<file path="config.mk">
export PLATFORM = asap7
export DESIGN_NAME = keypad_debounce_scanner
export DESIGN_NICKNAME = d
export VERILOG_FILES = /design/src/rtl/keypad_pkg.sv /design/src/rtl/keypad_debounce_scanner_scan_tick_gen.sv /design/src/rtl/keypad_debounce_scanner.sv
export SDC_FILE = /design/constraint.sdc
export NUM_CORES = 1
export LEC_CHECK = 0
export ABC_CLOCK_PERIOD_IN_PS = 800
export BUFFER_PORTS_ARGS = -buffer_cell BUFx2_ASAP7_75t_R
export CAP_MARGIN = 15
export CORE_ASPECT_RATIO = 1.25
export CORE_MARGIN = 1
export CORE_UTILIZATION = 64
export CORNER = TC
export CTS_CLUSTER_SIZE = 20
export DETAILED_ROUTE_END_ITERATION = 10
export GPL_TIMING_DRIVEN = 0
export PLACE_DENSITY = 0.95
export SLEW_MARGIN = 30
export SYNTH_ARGS = -nofsm -noshare
export SYNTH_HDL_FRONTEND = slang
export SYNTH_HIERARCHICAL = 1
export SYNTH_MINIMUM_KEEP_SIZE = 0
export SYNTH_SLANG_ARGS = --single-unit
</file>
<file path="constraint.sdc">
# times in ps, capacitances in fF
create_clock -name clk -period 800 [get_ports clk]
set_clock_uncertainty 20 [all_clocks]
set_input_delay 80 -clock clk [delete_from_list [all_inputs] [get_ports clk]]
set_output_delay 80 -clock clk [all_outputs]
set_load 0.5 [all_outputs]
</file>
<file path="src/rtl/keypad_pkg.sv">
// Shared definitions for the keypad scanner: FSM encoding, column patterns
// and small helpers for the active-low one-hot column and row vectors.
package keypad_pkg;

    typedef enum logic [1:0] {
        SCAN     = 2'd0,
        DEBOUNCE = 2'd1,
        HELD     = 2'd2,
        RELEASE  = 2'd3
    } state_t;

    localparam logic [3:0] COL_IDLE  = 4'b1111;
    localparam logic [3:0] COL_FIRST = 4'b1110;

    // Active-low one-hot column drive to its index; anything else maps to 0.
    function automatic logic [1:0] col_to_index(input logic [3:0] col_drive);
        logic [1:0] idx;
        case (col_drive)
            4'b1101: idx = 2'd1;
            4'b1011: idx = 2'd2;
            4'b0111: idx = 2'd3;
            default: idx = 2'd0;
        endcase
        return idx;
    endfunction

    // Lowest-numbered row pulled low wins when several keys share a column.
    function automatic logic [1:0] lowest_low_row(input logic [3:0] rows);
        logic [1:0] idx;
        idx = 2'd0;
        for (int i = 3; i >= 0; i--) begin
            if (!rows[i]) begin
                idx = 2'(i);
            end
        end
        return idx;
    endfunction

    function automatic logic [3:0] next_col(input logic [3:0] col_drive);
        return {col_drive[2:0], col_drive[3]};
    endfunction

endpackage

</file>
<file path="src/rtl/keypad_debounce_scanner_scan_tick_gen.sv">
// Free-running divider producing a one-clock tick every SCAN_DIV clocks,
// on the cycle where the divider sits at its terminal count.
module scan_tick_gen #(
    parameter int SCAN_DIV = 50000
) (
    input  logic clk,
    input  logic rst,
    output logic tick
);

    localparam int DIV_W = $clog2(SCAN_DIV);
    localparam logic [DIV_W-1:0] DIV_LAST = DIV_W'(SCAN_DIV - 1);
    localparam logic [DIV_W-1:0] DIV_ONE  = DIV_W'(1);

    logic [DIV_W-1:0] r_div;

    always_ff @(posedge clk or negedge rst) begin
        if (!rst) begin
            r_div <= '0;
        end else if (r_div == DIV_LAST) begin
            r_div <= '0;
        end else begin
            r_div <= r_div + DIV_ONE;
        end
    end

    assign tick = (r_div == DIV_LAST);

endmodule

</file>
<file path="src/rtl/keypad_debounce_scanner.sv">
// 4x4 active-low keypad scanner with press/release debouncing in scan ticks.
// Reports a stable key index, a held level and a one-clock new-press pulse.
module keypad_debounce_scanner
    import keypad_pkg::*;
#(
    parameter int SCAN_DIV     = 50000,
    parameter int DEBOUNCE_CNT = 10
) (
    input  logic       clk,
    input  logic       rst,
    input  logic [3:0] fila,
    output logic [3:0] col,
    output logic [3:0] posicion,
    output logic       opr,
    output logic       key_valid,
    output logic [1:0] dbg_state
);

    localparam int CNT_W = $clog2(DEBOUNCE_CNT + 1);
    localparam logic [CNT_W-1:0] CNT_TGT = CNT_W'(DEBOUNCE_CNT);
    localparam logic [CNT_W-1:0] CNT_ONE = CNT_W'(1);
    localparam bit ONE_SHOT = (DEBOUNCE_CNT == 1);

    logic [3:0]       r_fs_meta;
    logic [3:0]       r_fs;
    state_t           r_state;
    logic [3:0]       r_col;
    logic [1:0]       r_cand_row;
    logic [CNT_W-1:0] r_cnt;
    logic [3:0]       r_posicion;
    logic             r_opr;
    logic             r_key_valid;

    logic             w_tick;
    logic             w_any_low;
    logic             w_cand_high;
    logic [CNT_W-1:0] w_cnt_inc;
    state_t           w_state_nxt;
    logic [3:0]       w_col_nxt;
    logic [1:0]       w_cand_nxt;
    logic [CNT_W-1:0] w_cnt_nxt;
    logic             w_confirm;
    logic             w_release_done;
    logic [3:0]       w_posicion_nxt;
    logic             w_opr_nxt;
    logic             w_key_valid_nxt;

    scan_tick_gen #(
        .SCAN_DIV(SCAN_DIV)
    ) u_tick (
        .clk  (clk),
        .rst  (rst),
        .tick (w_tick)
    );

    // Rows are asynchronous to clk; everything downstream sees only r_fs.
    always_ff @(posedge clk or negedge rst) begin
        if (!rst) begin
            r_fs_meta <= 4'b1111;
            r_fs      <= 4'b1111;
        end else begin
            r_fs_meta <= fila;
            r_fs      <= r_fs_meta;
        end
    end

    assign w_any_low   = (r_fs != COL_IDLE);
    assign w_cand_high = r_fs[r_cand_row];
    assign w_cnt_inc   = r_cnt + CNT_ONE;

    always_ff @(posedge clk or negedge rst) begin
        if (!rst) begin
            r_state     <= SCAN;
            r_col       <= COL_FIRST;
            r_cand_row  <= 2'd0;
            r_cnt       <= '0;
            r_posicion  <= 4'd0;
            r_opr       <= 1'b0;
            r_key_valid <= 1'b0;
        end else begin
            r_state     <= w_state_nxt;
            r_col       <= w_col_nxt;
            r_cand_row  <= w_cand_nxt;
            r_cnt       <= w_cnt_nxt;
            r_posicion  <= w_posicion_nxt;
            r_opr       <= w_opr_nxt;
            r_key_valid <= w_key_valid_nxt;
        end
    end

    // The column only moves in SCAN or when a press/release attempt ends,
    // so a held key keeps its column driven and other keys stay invisible.
    always_comb begin
        w_state_nxt    = r_state;
        w_col_nxt      = r_col;
        w_cand_nxt     = r_cand_row;
        w_cnt_nxt      = r_cnt;
        w_confirm      = 1'b0;
        w_release_done = 1'b0;
        if (w_tick) begin
            case (r_state)
                SCAN: begin
                    if (!w_any_low) begin
                        w_col_nxt = next_col(r_col);
                    end else begin
                        w_cand_nxt = lowest_low_row(r_fs);
                        if (ONE_SHOT) begin
                            w_confirm   = 1'b1;
                            w_cnt_nxt   = '0;
                            w_state_nxt = HELD;
                        end else begin
                            w_cnt_nxt   = CNT_ONE;
                            w_state_nxt = DEBOUNCE;
                        end
                    end
                end
                DEBOUNCE: begin
                    if (!w_cand_high) begin
                        if (w_cnt_inc == CNT_TGT) begin
                            w_confirm   = 1'b1;
                            w_cnt_nxt   = '0;
                            w_state_nxt = HELD;
                        end else begin
                            w_cnt_nxt = w_cnt_inc;
                        end
                    end else begin
                        w_cnt_nxt   = '0;
                        w_col_nxt   = next_col(r_col);
                        w_state_nxt = SCAN;
                    end
                end
                HELD: begin
                    if (w_cand_high) begin
                        if (ONE_SHOT) begin
                            w_release_done = 1'b1;
                            w_cnt_nxt      = '0;
                            w_col_nxt      = next_col(r_col);
                            w_state_nxt    = SCAN;
                        end else begin
                            w_cnt_nxt   = CNT_ONE;
                            w_state_nxt = RELEASE;
                        end
                    end
                end
                RELEASE: begin
                    if (w_cand_high) begin
                        if (w_cnt_inc == CNT_TGT) begin
                            w_release_done = 1'b1;
                            w_cnt_nxt      = '0;
                            w_col_nxt      = next_col(r_col);
                            w_state_nxt    = SCAN;
                        end else begin
                            w_cnt_nxt = w_cnt_inc;
                        end
                    end else begin
                        w_cnt_nxt   = '0;
                        w_state_nxt = HELD;
                    end
                end
                default: begin
                    w_cnt_nxt   = '0;
                    w_state_nxt = SCAN;
                end
            endcase
        end
    end

    // row*4 + col_index is simply the concatenation of the two 2-bit fields.
    always_comb begin
        w_posicion_nxt  = r_posicion;
        w_opr_nxt       = r_opr;
        w_key_valid_nxt = 1'b0;
        if (w_confirm) begin
            w_posicion_nxt  = {w_cand_nxt, col_to_index(r_col)};
            w_opr_nxt       = 1'b1;
            w_key_valid_nxt = 1'b1;
        end else if (w_release_done) begin
            w_opr_nxt = 1'b0;
        end
    end

    assign col       = r_col;
    assign posicion  = r_posicion;
    assign opr       = r_opr;
    assign key_valid = r_key_valid;
    assign dbg_state = r_state;

endmodule

</file>
==> results of run 1 <==
## through the flow
step / utilization / hold WS (ps)
3_3_place_gp: 0.7791 / 26.79
3_5_place_dp: 0.7791 / 28.04
6_report: 0.8035 / 14.17
2_1_floorplan: - / 26.63
4_1_cts: 0.7985 / 0.01232
5_1_grt: 0.8035 / 10.27
## sequential cells by signal, indices dropped and copies added (netlist names)
signal,flops
r_cand_row,2
r_fs,4
posicion,4
u_tick/r_div,16
key_valid,1
r_cnt,4
r_fs_meta,4
dbg_state,2
col,4
opr,1
## cells by family after synthesis
kind of cell           after synthesis
flip-flops                          42
buffers and inverters               38
other                                2
XOR/XNOR                            10
AO/OA/AOI/OAI                       39
AND/OR/NAND/NOR                     57
## synthesized netlist by cell type
cell type    number
AOI22x1           2
AOI221x1          1
BUFx3             1
AND4x1            1
NAND2x1           8
NAND3x1           1
OR4x2             3
OR3x1             7
OA21x2            8
BUFx6f            1
AND4x2            1
OR3x2             1
INVx1            32
TIEHIx1           2
AOI21x1           1
AO211x2           2
DFFASRHQNx1      42
INVx2             3
OR5x1             1
AND3x2            1
XNOR2x2           6
INVx3             1
AO21x1            9
OR2x2             2
NOR2x1            4
OAI21x1          13
OA211x2           1
XOR2x2            2
AND5x1            1
XNOR2x1           2
AND2x2           10
AO32x1            2
AND3x1            7
OR4x1             9
## placed cells by master (no fill, tap or decap), types with 2 or more instances in the layout
| cell type | count |
|---|---|
| XNOR2x2 | 6 |
| OR4x1 | 9 |
| OAI21x1 | 13 |
| INVx1 | 32 |
| OR3x1 | 7 |
| AO32x1 | 2 |
| OR2x2 | 2 |
| INVx2 | 3 |
| OR4x2 | 3 |
| BUFx2 | 26 |
| AO21x1 | 9 |
| DFFASRHQNx1 | 42 |
| XNOR2x1 | 2 |
| OA21x2 | 8 |
| AOI22x1 | 2 |
| AND2x2 | 10 |
| NOR2x1 | 4 |
| TIEHIx1 | 42 |
| NAND2x1 | 8 |
| AND3x1 | 7 |
| AO211x2 | 2 |
| BUFx10 | 2 |
| XOR2x2 | 2 |
## per-layer routing
layer / vias up / share of wire / GRT usage
M1: 715 / - / -
M2: 1062 / 0.29 / 0.1519
M3: 117 / 0.58 / 0.1849
M4: 14 / 0.10 / 0.02429
M5: 0 / 0.029 / 0.02875
M6: 0 / 0 / 0
M7: - / 0 / 0
## power by group through the flow
| stage | clock network, uW | logic [uW] | registers (uW) |
|---|---|---|---|
| 2_1_floorplan | 0 | 2.35 | 39.9 |
| 3_3_place_gp | 0 | 4.00 | 39.9 |
| 3_5_place_dp | 0 | 4.06 | 39.9 |
| 4_1_cts | 35.7 | 4.16 | 38.6 |
| 5_1_grt | 38.1 | 4.93 | 38.6 |
| 6_report | 36.3 | 4.58 | 38.6 |
## repair_timing
item | CTS | global route
hold endpoints to repair | 1 | 3
gates resized for setup | 0 | 0
endpoints found under the setup margin | 0 | 0
hold buffers | 1 | 3
## layout make-up
type	instances	area, um^2
plain buffers	2	0.2333
clock buffers	7	0.7727
fillers	196	8.588
inverters	36	1.648
multi-input cells	106	11.59
flip-flops and latches	42	15.92
well taps	54	1.575
tie cells	42	1.837
repair buffers	21	1.531
## worst max-delay path by stage
| stage | from | to | depth (start not counted) |
|---|---|---|---|
| floorplan | u_tick/r_div[0] | posicion[0] | 8 |
| global placement | u_tick/r_div[0] | posicion[0] | 8 |
| detailed placement | u_tick/r_div[0] | posicion[1] | 8 |
| CTS | u_tick/r_div[0] | posicion[1] | 8 |
| global route | u_tick/r_div[0] | posicion[1] | 8 |
| finish | u_tick/r_div[0] | posicion[1] | 8 |
==> flow_metrics.py, run 1 <==
metrics = {
    "global_route": {
        "grt_start_max_net_pins": 43,
        "grt_overflow": 0,
        "grt_pass1_vias": 1833,
        "track_usage": 0.08016,
        "grt_pass1_wl_um": 795,
    },
    "pwr": {
        "power_uw": 79.48,
        "comb_power_share": 0.058,
        "p_int_uw": 55.97,
        "seq_power_share": 0.485,
        "p_switching_uw": 23.49,
        "power_switching_share": 0.2955,
        "p_per_area_mw_per_mm2": 2264,
        "clkPwrFrac": 0.457,
        "ir_worst_vdd_uv": 659.7,
        "p_leak_uw": 0.02565,
    },
    "floorplanning": {
        "core_area_um2": 43.70,
        "die_y_um": 9.588,
        "fp-row-count": 27,
        "io_pins": 18,
        "dieWidth_um": 8.070,
        "dieArea_um2": 77.38,
        "initial_core_util": 0.6747,
    },
    "place": {
        "io_buffers": 17,
        "place_inst": 299,
        "place_hpwl_um": 345.3,
        "post-place-ws_ps": 367.2,
        "postPlaceCellArea_um2": 34.04,
        "place_congestion": 0.5266,
    },
    "cts": {
        "cts_root_buf": "BUFx2",
        "cts_tree": "built",
        "postCtsSetupBuffers": 0,
        "clk_latency_ps": 56,
        "cts_num_sinks": 42,
        "htree_levels": 2,
        "clockBufferDepth": 2,
        "cts_inserted_buffers": 5,
        "cts.clk_slew.worst_paths_ps": 41,
    },
    "critical_path": {
        "required_ps": 818,
        "endpoint_kind": "register",
        "crit_top_cell": "OR4x2",
        "critPathMaxFanout": 7,
        "crit_type": "register to register",
        "r2r-end": "posicion[1]",
        "start_kind": "register",
        "worst-path-buf-inv": 1,
        "slowest_delay_ps": 83,
        "path_cells": "OR4x2 > OR4x2 > INVx1 > AND2x2 > NAND2x1 > OR3x2 > OR4x1 > OAI21x1",
        "r2r-start": "u_tick/r_div[0]",
        "reg2reg_depth": 8,
        "arrival_ps": 454,
        "cpMaxStageDelayCell": "DFFASRHQNx1",
        "cp_top_family": "simple AND/OR/NAND/NOR gates",
        "r2r_slack_ps": 364,
    },
    "routing": {
        "first_pass_iters": 4,
        "dr.first_iter.drc_count": 20,
        "drc": 0,
        "dr_wl_m3_um": 279,
        "dr_wl_m4_um": 49,
        "wl_per_cell_um": 1.565,
        "wl_m2_um": 143,
        "via_per_inst": 6.155,
        "vias": 1908,
        "totalWireLength_um": 485,
        "drtAntennaViolNets": 0,
    },
    "sta": {
        "rsz0062_at_grt": "no",
        "min_period_ps": 436.1,
        "hold_viol_final": 0,
        "relSlewSlack": 0.3712,
        "worst_pin_slew_ps": 201.2,
        "setup_slack_ps": 363.9,
        "min_period_over_period": 0.5451,
        "fmax_mhz": 2293,
        "setup_tns_ps": 0,
        "setup_viol": 0,
        "drv_slew": 0,
    },
    "layout": {
        "stdcell_count": 310,
        "diodes": 0,
        "syn_to_final_growth_pct": 19.09,
        "layout-drive-gt1-share": 0.2773,
        "num-nets-final": 262,
        "final_area_um2": 35.11,
    },
    "hold_path": {
        "hp-class": "primary input to register",
        "hold_start": "fila[1]",
        "hold_depth": 2,
        "min_to": "r_fs_meta[1]",
    },
    "synthesis": {
        "synthAdderAreaFrac": 0,
        "ys_seq_elements": 42,
        "syn_inst": 188,
        "synth_comb_area_leader": "simple AND/OR/NAND/NOR gates",
        "avgSynthCellArea_um2": 0.1568,
        "ys_types": 34,
        "syn_area_um2": 29.48,
        "yosys_warnings": 33,
        "synth_area_leaders": "DFFASRHQNx1 54%, OAI21x1 5.1%, INVx1 4.7%",
        "synth-xor-area-share": 0.05539,
        "synth-simple-area-share": 0.1835,
        "netlist.area_leader.share": 0.5401,
        "synth_top_cell_by_area": "DFFASRHQNx1",
        "yosysSeqAreaShare": 0.5401,
        "synth_compound_area_frac": 0.1543,
    },
    "job": {
        "cap_violations": 0,
    },
    "status": {
        "status": "completed",
    },
}
Power figures use the tool's default switching activity.
==> inputs of run 2 (changes only) <==
--- a/config.mk
+++ b/config.mk
@@ -5,17 +5,17 @@
 export SDC_FILE = /design/constraint.sdc
 export NUM_CORES = 1
 export LEC_CHECK = 0
-export ABC_CLOCK_PERIOD_IN_PS = 800
+export ABC_CLOCK_PERIOD_IN_PS = 416
 export BUFFER_PORTS_ARGS = -buffer_cell BUFx2_ASAP7_75t_R
 export CAP_MARGIN = 15
 export CORE_ASPECT_RATIO = 1.25
 export CORE_MARGIN = 1
-export CORE_UTILIZATION = 64
+export CORE_UTILIZATION = 59
 export CORNER = TC
 export CTS_CLUSTER_SIZE = 20
 export DETAILED_ROUTE_END_ITERATION = 10
 export GPL_TIMING_DRIVEN = 0
-export PLACE_DENSITY = 0.95
+export PLACE_DENSITY = 0.91
 export SLEW_MARGIN = 30
 export SYNTH_ARGS = -nofsm -noshare
 export SYNTH_HDL_FRONTEND = slang
==> constraint.sdc (replaced) <==
# times in ps, capacitances in fF
create_clock -name clk -period 416 [get_ports clk]
set_clock_uncertainty 20 [all_clocks]
set_input_delay 41.6 -clock clk [delete_from_list [all_inputs] [get_ports clk]]
set_output_delay 41.6 -clock clk [all_outputs]
set_load 0.5 [all_outputs]
==> run 2 against run 1 <==
  * Via count rose by 0.63%
  * Hold slack got worse by 4.4 ps
  * Clock power rose by 56%
  * Critical path type unchanged
  * Critical endpoint is now posicion[0]
==> flow_metrics.py, run 2 (same netlist as run 1, synthesis figures left out) <==
metrics = {
    "global_route": {
        "track_usage": 0.07226,
        "grt_pass1_vias": 1805,
        "grt_start_max_net_pins": 43,
        "grt_overflow": 0,
        "grt_pass1_wl_um": 756,
    },
    "sta": {
        "worst_pin_slew_ps": 197.4,
        "setup_viol": 0,
        "drv_slew": 0,
        "min_period_ps": 403.7,
        "hold_viol_final": 0,
        "fmax_mhz": 2477,
        "setup_tns_ps": 0,
        "min_period_over_period": 0.9705,
        "relSlewSlack": 0.3830,
        "rsz0062_at_grt": "no",
    },
    "floorplanning": {
        "dieWidth_um": 8.322,
        "dieArea_um2": 82.41,
        "core_area_um2": 47.36,
        "die_y_um": 9.903,
        "initial_core_util": 0.6225,
        "io_pins": 18,
        "fp-row-count": 28,
    },
    "critical_path": {
        "cp_top_family": "simple AND/OR/NAND/NOR gates",
        "r2r_slack_ps": 12,
        "required_ps": 433,
        "cpMaxStageDelayCell": "DFFASRHQNx1",
        "critPathMaxFanout": 7,
        "arrival_ps": 421,
        "path_cells": "INVx1 > OR4x1 > OR4x2 > INVx2 > AND2x2 > NAND2x1 > OR3x2 > OR4x1 > OAI21x1",
        "crit_type": "register to register",
        "endpoint_kind": "register",
        "start_kind": "register",
        "crit_top_cell": "OR4x1",
        "worst-path-buf-inv": 2,
        "slowest_delay_ps": 78,
        "cp.depth": 9,
        "reg2reg_depth": 9,
    },
    "status": {
        "status": "completed",
    },
    "place": {
        "place_hpwl_um": 311.4,
        "io_buffers": 17,
        "place_inst": 301,
        "place_congestion": 0.5188,
    },
    "layout": {
        "diodes": 0,
        "num-nets-final": 274,
        "fin_util": 0.7586,
        "regMostFlops": "u_tick/r_div",
        "syn_to_final_growth_pct": 21.86,
        "most-common-layout-cells": "42 x DFFASRHQNx1, 42 x TIEHIx1, 36 x BUFx2",
        "largest_reg_flops": 16,
        "stdcell_count": 325,
        "layout-drive-gt1-share": 0.3160,
    },
    "routing": {
        "drtAntennaViolNets": 0,
        "vias": 1920,
        "via_per_inst": 5.908,
        "drc": 0,
        "totalWireLength_um": 452,
        "dr.first_iter.drc_count": 30,
        "wl_per_cell_um": 1.391,
        "first_pass_iters": 2,
    },
    "cts": {
        "cts.clk_slew.worst_paths_ps": 40,
        "cts_inserted_buffers": 5,
        "cts_num_sinks": 42,
        "clockBufferDepth": 2,
        "htree_levels": 2,
        "clk_latency_ps": 56,
        "cts_root_buf": "BUFx2",
        "cts_tree": "built",
    },
    "hold_path": {
        "hold_depth": 4,
        "hp-class": "primary input to register",
    },
    "job": {
        "cap_violations": 0,
    },
    "pwr": {
        "p_leak_uw": 0.02656,
        "ir_worst_vdd_uv": 1127,
        "p_per_area_mw_per_mm2": 3920,
    },
}
run 2: changes by cell type in the layout (fill, tap and decap cells not counted):
cell	delta
BUFx2	+10
BUFx3	+3
INVx1	-1
INVx2	+1
BUFx10	-2
INVx4	+1
INVx3	+1
run 2: worst register-to-register path, delay by kind of cell (launching register included):
family,cells,stage delay [ps]
simple gates,6,234
flops,1,78
buf+inv,2,44
compound gates,1,10
run 2: layout make-up:
class	count	area, um^2
well taps	56	1.633
flip-flops and latches	42	15.92
multi-input cells	106	11.59
inverters	36	1.662
plain buffers	2	0.2333
tie cells	42	1.837
clock inverters	2	0.1604
fillers	202	11.43
clock buffers	6	0.4374
repair buffers	33	2.449
run 2: power by group:
group          switching [uW]  internal [uW]  leakage (uW)
Combinational            6.94           3.21        0.0195
Sequential               1.02           73.0       0.00643
Clock                    39.8           16.8      0.000588
Total                    47.8           93.0        0.0266
run 2: layer usage:
layer | wire length (um) | part of all wire | GRT usage
M3 | 255 | 0.56 | 0.1582
M7 | 0 | 0 | 0
M4 | 40 | 0.088 | 0.02606
M6 | 0 | 0 | 0
M5 | 13 | 0.029 | 0.02601
M2 | 142 | 0.31 | 0.1419
run 2: path summary, 6_finish.rpt:
check	from	to
worst max-delay path	u_tick/r_div[7]	posicion[0]
max in group asynchronous	rst	r_fs[0]
worst min-delay path	fila[0]	r_fs_meta[0]
worst max register to register	u_tick/r_div[7]	posicion[0]
worst min register to register	r_fs_meta[3]	r_fs[3]
min in group asynchronous	rst	posicion[1]
run 2: metrics by stage:
step | hold slack, ps | worst slack [ps] | total power [uW] | instance area, um^2
after floorplan | -5.068 | 11.21 | 81.17 | 31.23
after global placement | 26.74 | -11.79 | 84.45 | 34.10
after detailed placement | 26.97 | -15.91 | 84.63 | 34.10
after CTS | 0.1568 | 12.49 | 140.1 | 35.85
after global routing | 7.863 | 2.219 | 144.5 | 35.93
final | 9.764 | 12.25 | 140.8 | 35.93
run 2: what timing repair did:
action                     CTS  global route
hold endpoints to repair     4             5
setup endpoints to repair    2             0
resized for setup            1             0
setup buffers                3             0
hold buffers                12             1
==> inputs of run 3 (changes only) <==
--- a/config.mk
+++ b/config.mk
@@ -5,17 +5,18 @@
 export SDC_FILE = /design/constraint.sdc
 export NUM_CORES = 1
 export LEC_CHECK = 0
+export ABC_AREA = 1
 export ABC_CLOCK_PERIOD_IN_PS = 416
 export BUFFER_PORTS_ARGS = -buffer_cell BUFx2_ASAP7_75t_R
 export CAP_MARGIN = 15
 export CORE_ASPECT_RATIO = 1.25
 export CORE_MARGIN = 1
-export CORE_UTILIZATION = 59
+export CORE_UTILIZATION = 61
 export CORNER = TC
 export CTS_CLUSTER_SIZE = 20
 export DETAILED_ROUTE_END_ITERATION = 10
 export GPL_TIMING_DRIVEN = 0
-export PLACE_DENSITY = 0.91
+export PLACE_DENSITY = 0.93
 export SLEW_MARGIN = 30
 export SYNTH_ARGS = -nofsm -noshare
 export SYNTH_HDL_FRONTEND = slang
==> run 3 against run 2 <==
  * Clock power rose by 7.6%
  * First-iteration DRC count rose by 87%
  * Via count rose by 30%
  * Hold slack got worse by 4.4 ps
  * Count of clock-buffer cells in the layout fell by 1
  * Sequential power barely moved
  * Largest cell class is now multi-input gates
  * Largest power group unchanged
==> flow_metrics.py, run 3 <==
metrics = {
    "layout": {
        "num-nets-final": 375,
        "layout-drive-gt1-share": 0.2378,
        "syn_to_final_growth_pct": 16.68,
        "final_common_cell": "INVx1",
        "diodes": 0,
        "regMostFlops": "u_tick/r_div",
        "stdcell_count": 436,
        "most-common-layout-cells": "43 x INVx1, 42 x NOR2x1, 42 x DFFASRHQNx1, 42 x TIEHIx1, 41 x NAND2x1",
        "largest_reg_flops": 16,
    },
    "place": {
        "post-place-ws_ps": 59.82,
        "place_inst": 415,
        "place_hpwl_um": 478.1,
        "place_congestion": 0.5410,
        "io_buffers": 17,
    },
    "floorplanning": {
        "initial_core_util": 0.6248,
        "dieWidth_um": 9.268,
        "io_pins": 18,
        "fp-row-count": 33,
        "die_y_um": 11.09,
        "core_area_um2": 64.47,
        "dieArea_um2": 102.7,
    },
    "synthesis": {
        "synth.most_common_cell": "INVx1",
        "syn_inst": 292,
        "ys.flop_type": "DFFASRHQNx1",
        "avgSynthCellArea_um2": 0.1380,
        "ys_seq_elements": 42,
        "yosys_warnings": 33,
        "synthAdderAreaFrac": 0,
        "syn_area_um2": 40.29,
        "synth-xor-area-share": 0.04452,
        "synth_comb_area_leader": "simple AND/OR/NAND/NOR gates",
        "synth_compound_area_frac": 0.1459,
        "synth_area_leaders": "DFFASRHQNx1 40%, NOR2x1 9.1%, NAND2x1 8.9%",
        "synth-simple-area-share": 0.3330,
        "async_reset_ff_frac": 1.000,
        "yosysSeqAreaShare": 0.3952,
        "ys_types": 32,
        "netlist.area_leader.share": 0.3952,
        "synth_top_cell_by_area": "DFFASRHQNx1",
        "yosys-top-cells-count": "43 x INVx1, 42 x DFFASRHQNx1, 42 x NOR2x1",
    },
    "sta": {
        "setup_slack_ps": 57.97,
        "fin_hold_ws_ps": 5.379,
        "drv_slew": 0,
        "rsz0062_at_grt": "no",
        "setup_tns_ps": 0,
        "min_period_ps": 358.0,
        "setup_viol": 0,
        "fmax_mhz": 2793,
        "min_period_over_period": 0.8607,
        "relSlewSlack": 0.3207,
        "hold_viol_final": 0,
        "worst_pin_slew_ps": 217.4,
    },
    "critical_path": {
        "required_ps": 433,
        "crit_type": "register to register",
        "arrival_ps": 375,
        "cpMaxStageDelayCell": "DFFASRHQNx1",
        "critPathMaxFanout": 5,
        "start_kind": "register",
        "endpoint_kind": "register",
        "path_cells": "NOR2x2 > INVx1 > NOR2x1 > NAND2x1 > NOR2x2 > INVx1 > NOR2x1 > OAI21x1 > OR2x6 > AOI21x1",
        "slowest_delay_ps": 88,
    },
    "routing": {
        "wl_per_cell_um": 1.362,
        "totalWireLength_um": 594,
        "vias": 2490,
        "drc": 0,
        "first_pass_iters": 2,
        "via_per_inst": 5.711,
        "dr.first_iter.drc_count": 56,
        "drtAntennaViolNets": 0,
    },
    "pwr": {
        "p_per_area_mw_per_mm2": 3117,
        "ir_worst_vdd_uv": 1373,
        "power_uw": 146.5,
        "p_leak_uw": 0.03601,
    },
    "cts": {
        "clockBufferDepth": 2,
        "cts_root_buf": "BUFx2",
        "hold_buffers": 13,
        "clk_latency_ps": 58,
        "cts.clk_slew.worst_paths_ps": 44,
        "cts_tree": "built",
        "htree_levels": 2,
        "post_cts_resized": 0,
        "cts_inserted_buffers": 5,
        "postCtsSetupBuffers": 0,
        "cts_num_sinks": 42,
    },
    "global_route": {
        "grt_pass1_vias": 2439,
        "grt_start_max_net_pins": 43,
        "grt_pass1_wl_um": 1025,
        "track_usage": 0.07664,
        "grt_overflow": 0,
    },
    "job": {
        "cap_violations": 0,
    },
    "hold_path": {
        "hp-class": "primary input to asynchronous set/reset pin",
    },
    "status": {
        "status": "completed",
    },
}
## run 3: layer usage
layer	up-vias	wire length, um	GRT usage
M1	1006	-	-
M4	21	35	0.01938
M7	-	0	0
M2	1362	200	0.1431
M5	0	20	0.02473
M3	101	338	0.1821
M6	0	0	0
## run 3: worst paths after layout
| path | startpoint | endpoint | slack [ps] | depth (start not counted) |
|---|---|---|---|---|
| worst max-delay path | u_tick/r_div[8] | col[1] | 58 | 10 |
| worst min-delay path | rst | r_cand_row[1] | 5 | 2 |
| worst max register to register | u_tick/r_div[8] | col[1] | 58 | 10 |
| worst min register to register | r_fs_meta[0] | r_fs[0] | 21 | 1 |
| max in group asynchronous | rst | col[2] | 267 | 2 |
| min in group clk | fila[0] | r_fs_meta[0] | 7 | 4 |
## run 3: cell type report
type	count	area, um^2
multi-input combinational	194	21.08
fill	346	17.47
sequential	42	15.92
inverter	50	2.493
timing repair buffer	30	2.187
tap	66	1.925
tie	42	1.837
buffer	4	0.6998
clock inverter	3	0.4957
clock buffer	5	0.3645
## run 3: kinds of logic after synthesis
family                 count (synthesis)
AND/OR/NAND/NOR                      129
AO/OA/AOI/OAI                         54
buffers and inverters                 54
flip-flops                            42
XOR/XNOR                              11
other                                  2
## run 3: critical path: cells and delay by family (launching register included)
| family | cells | cell delay [ps] |
|---|---|---|
| buf+inv | 2 | 46 |
| flops | 1 | 88 |
| compound gates | 2 | 43 |
| simple gates | 6 | 138 |
## run 3: where the power goes
part           internal (uW)  total, uW  switching [uW]
combinational           3.36       11.4            8.00
sequential              73.0       74.3            1.29
clock                   16.6       60.9            44.3
## run 3: through the flow
step / util / cell area, um^2
after floorplan: - / 42.03
after global placement: 0.7010 / 45.20
after detailed placement: 0.7010 / 45.20
after CTS: 0.7291 / 47.01
after global routing: 0.7291 / 47.01
final: 0.7291 / 47.01
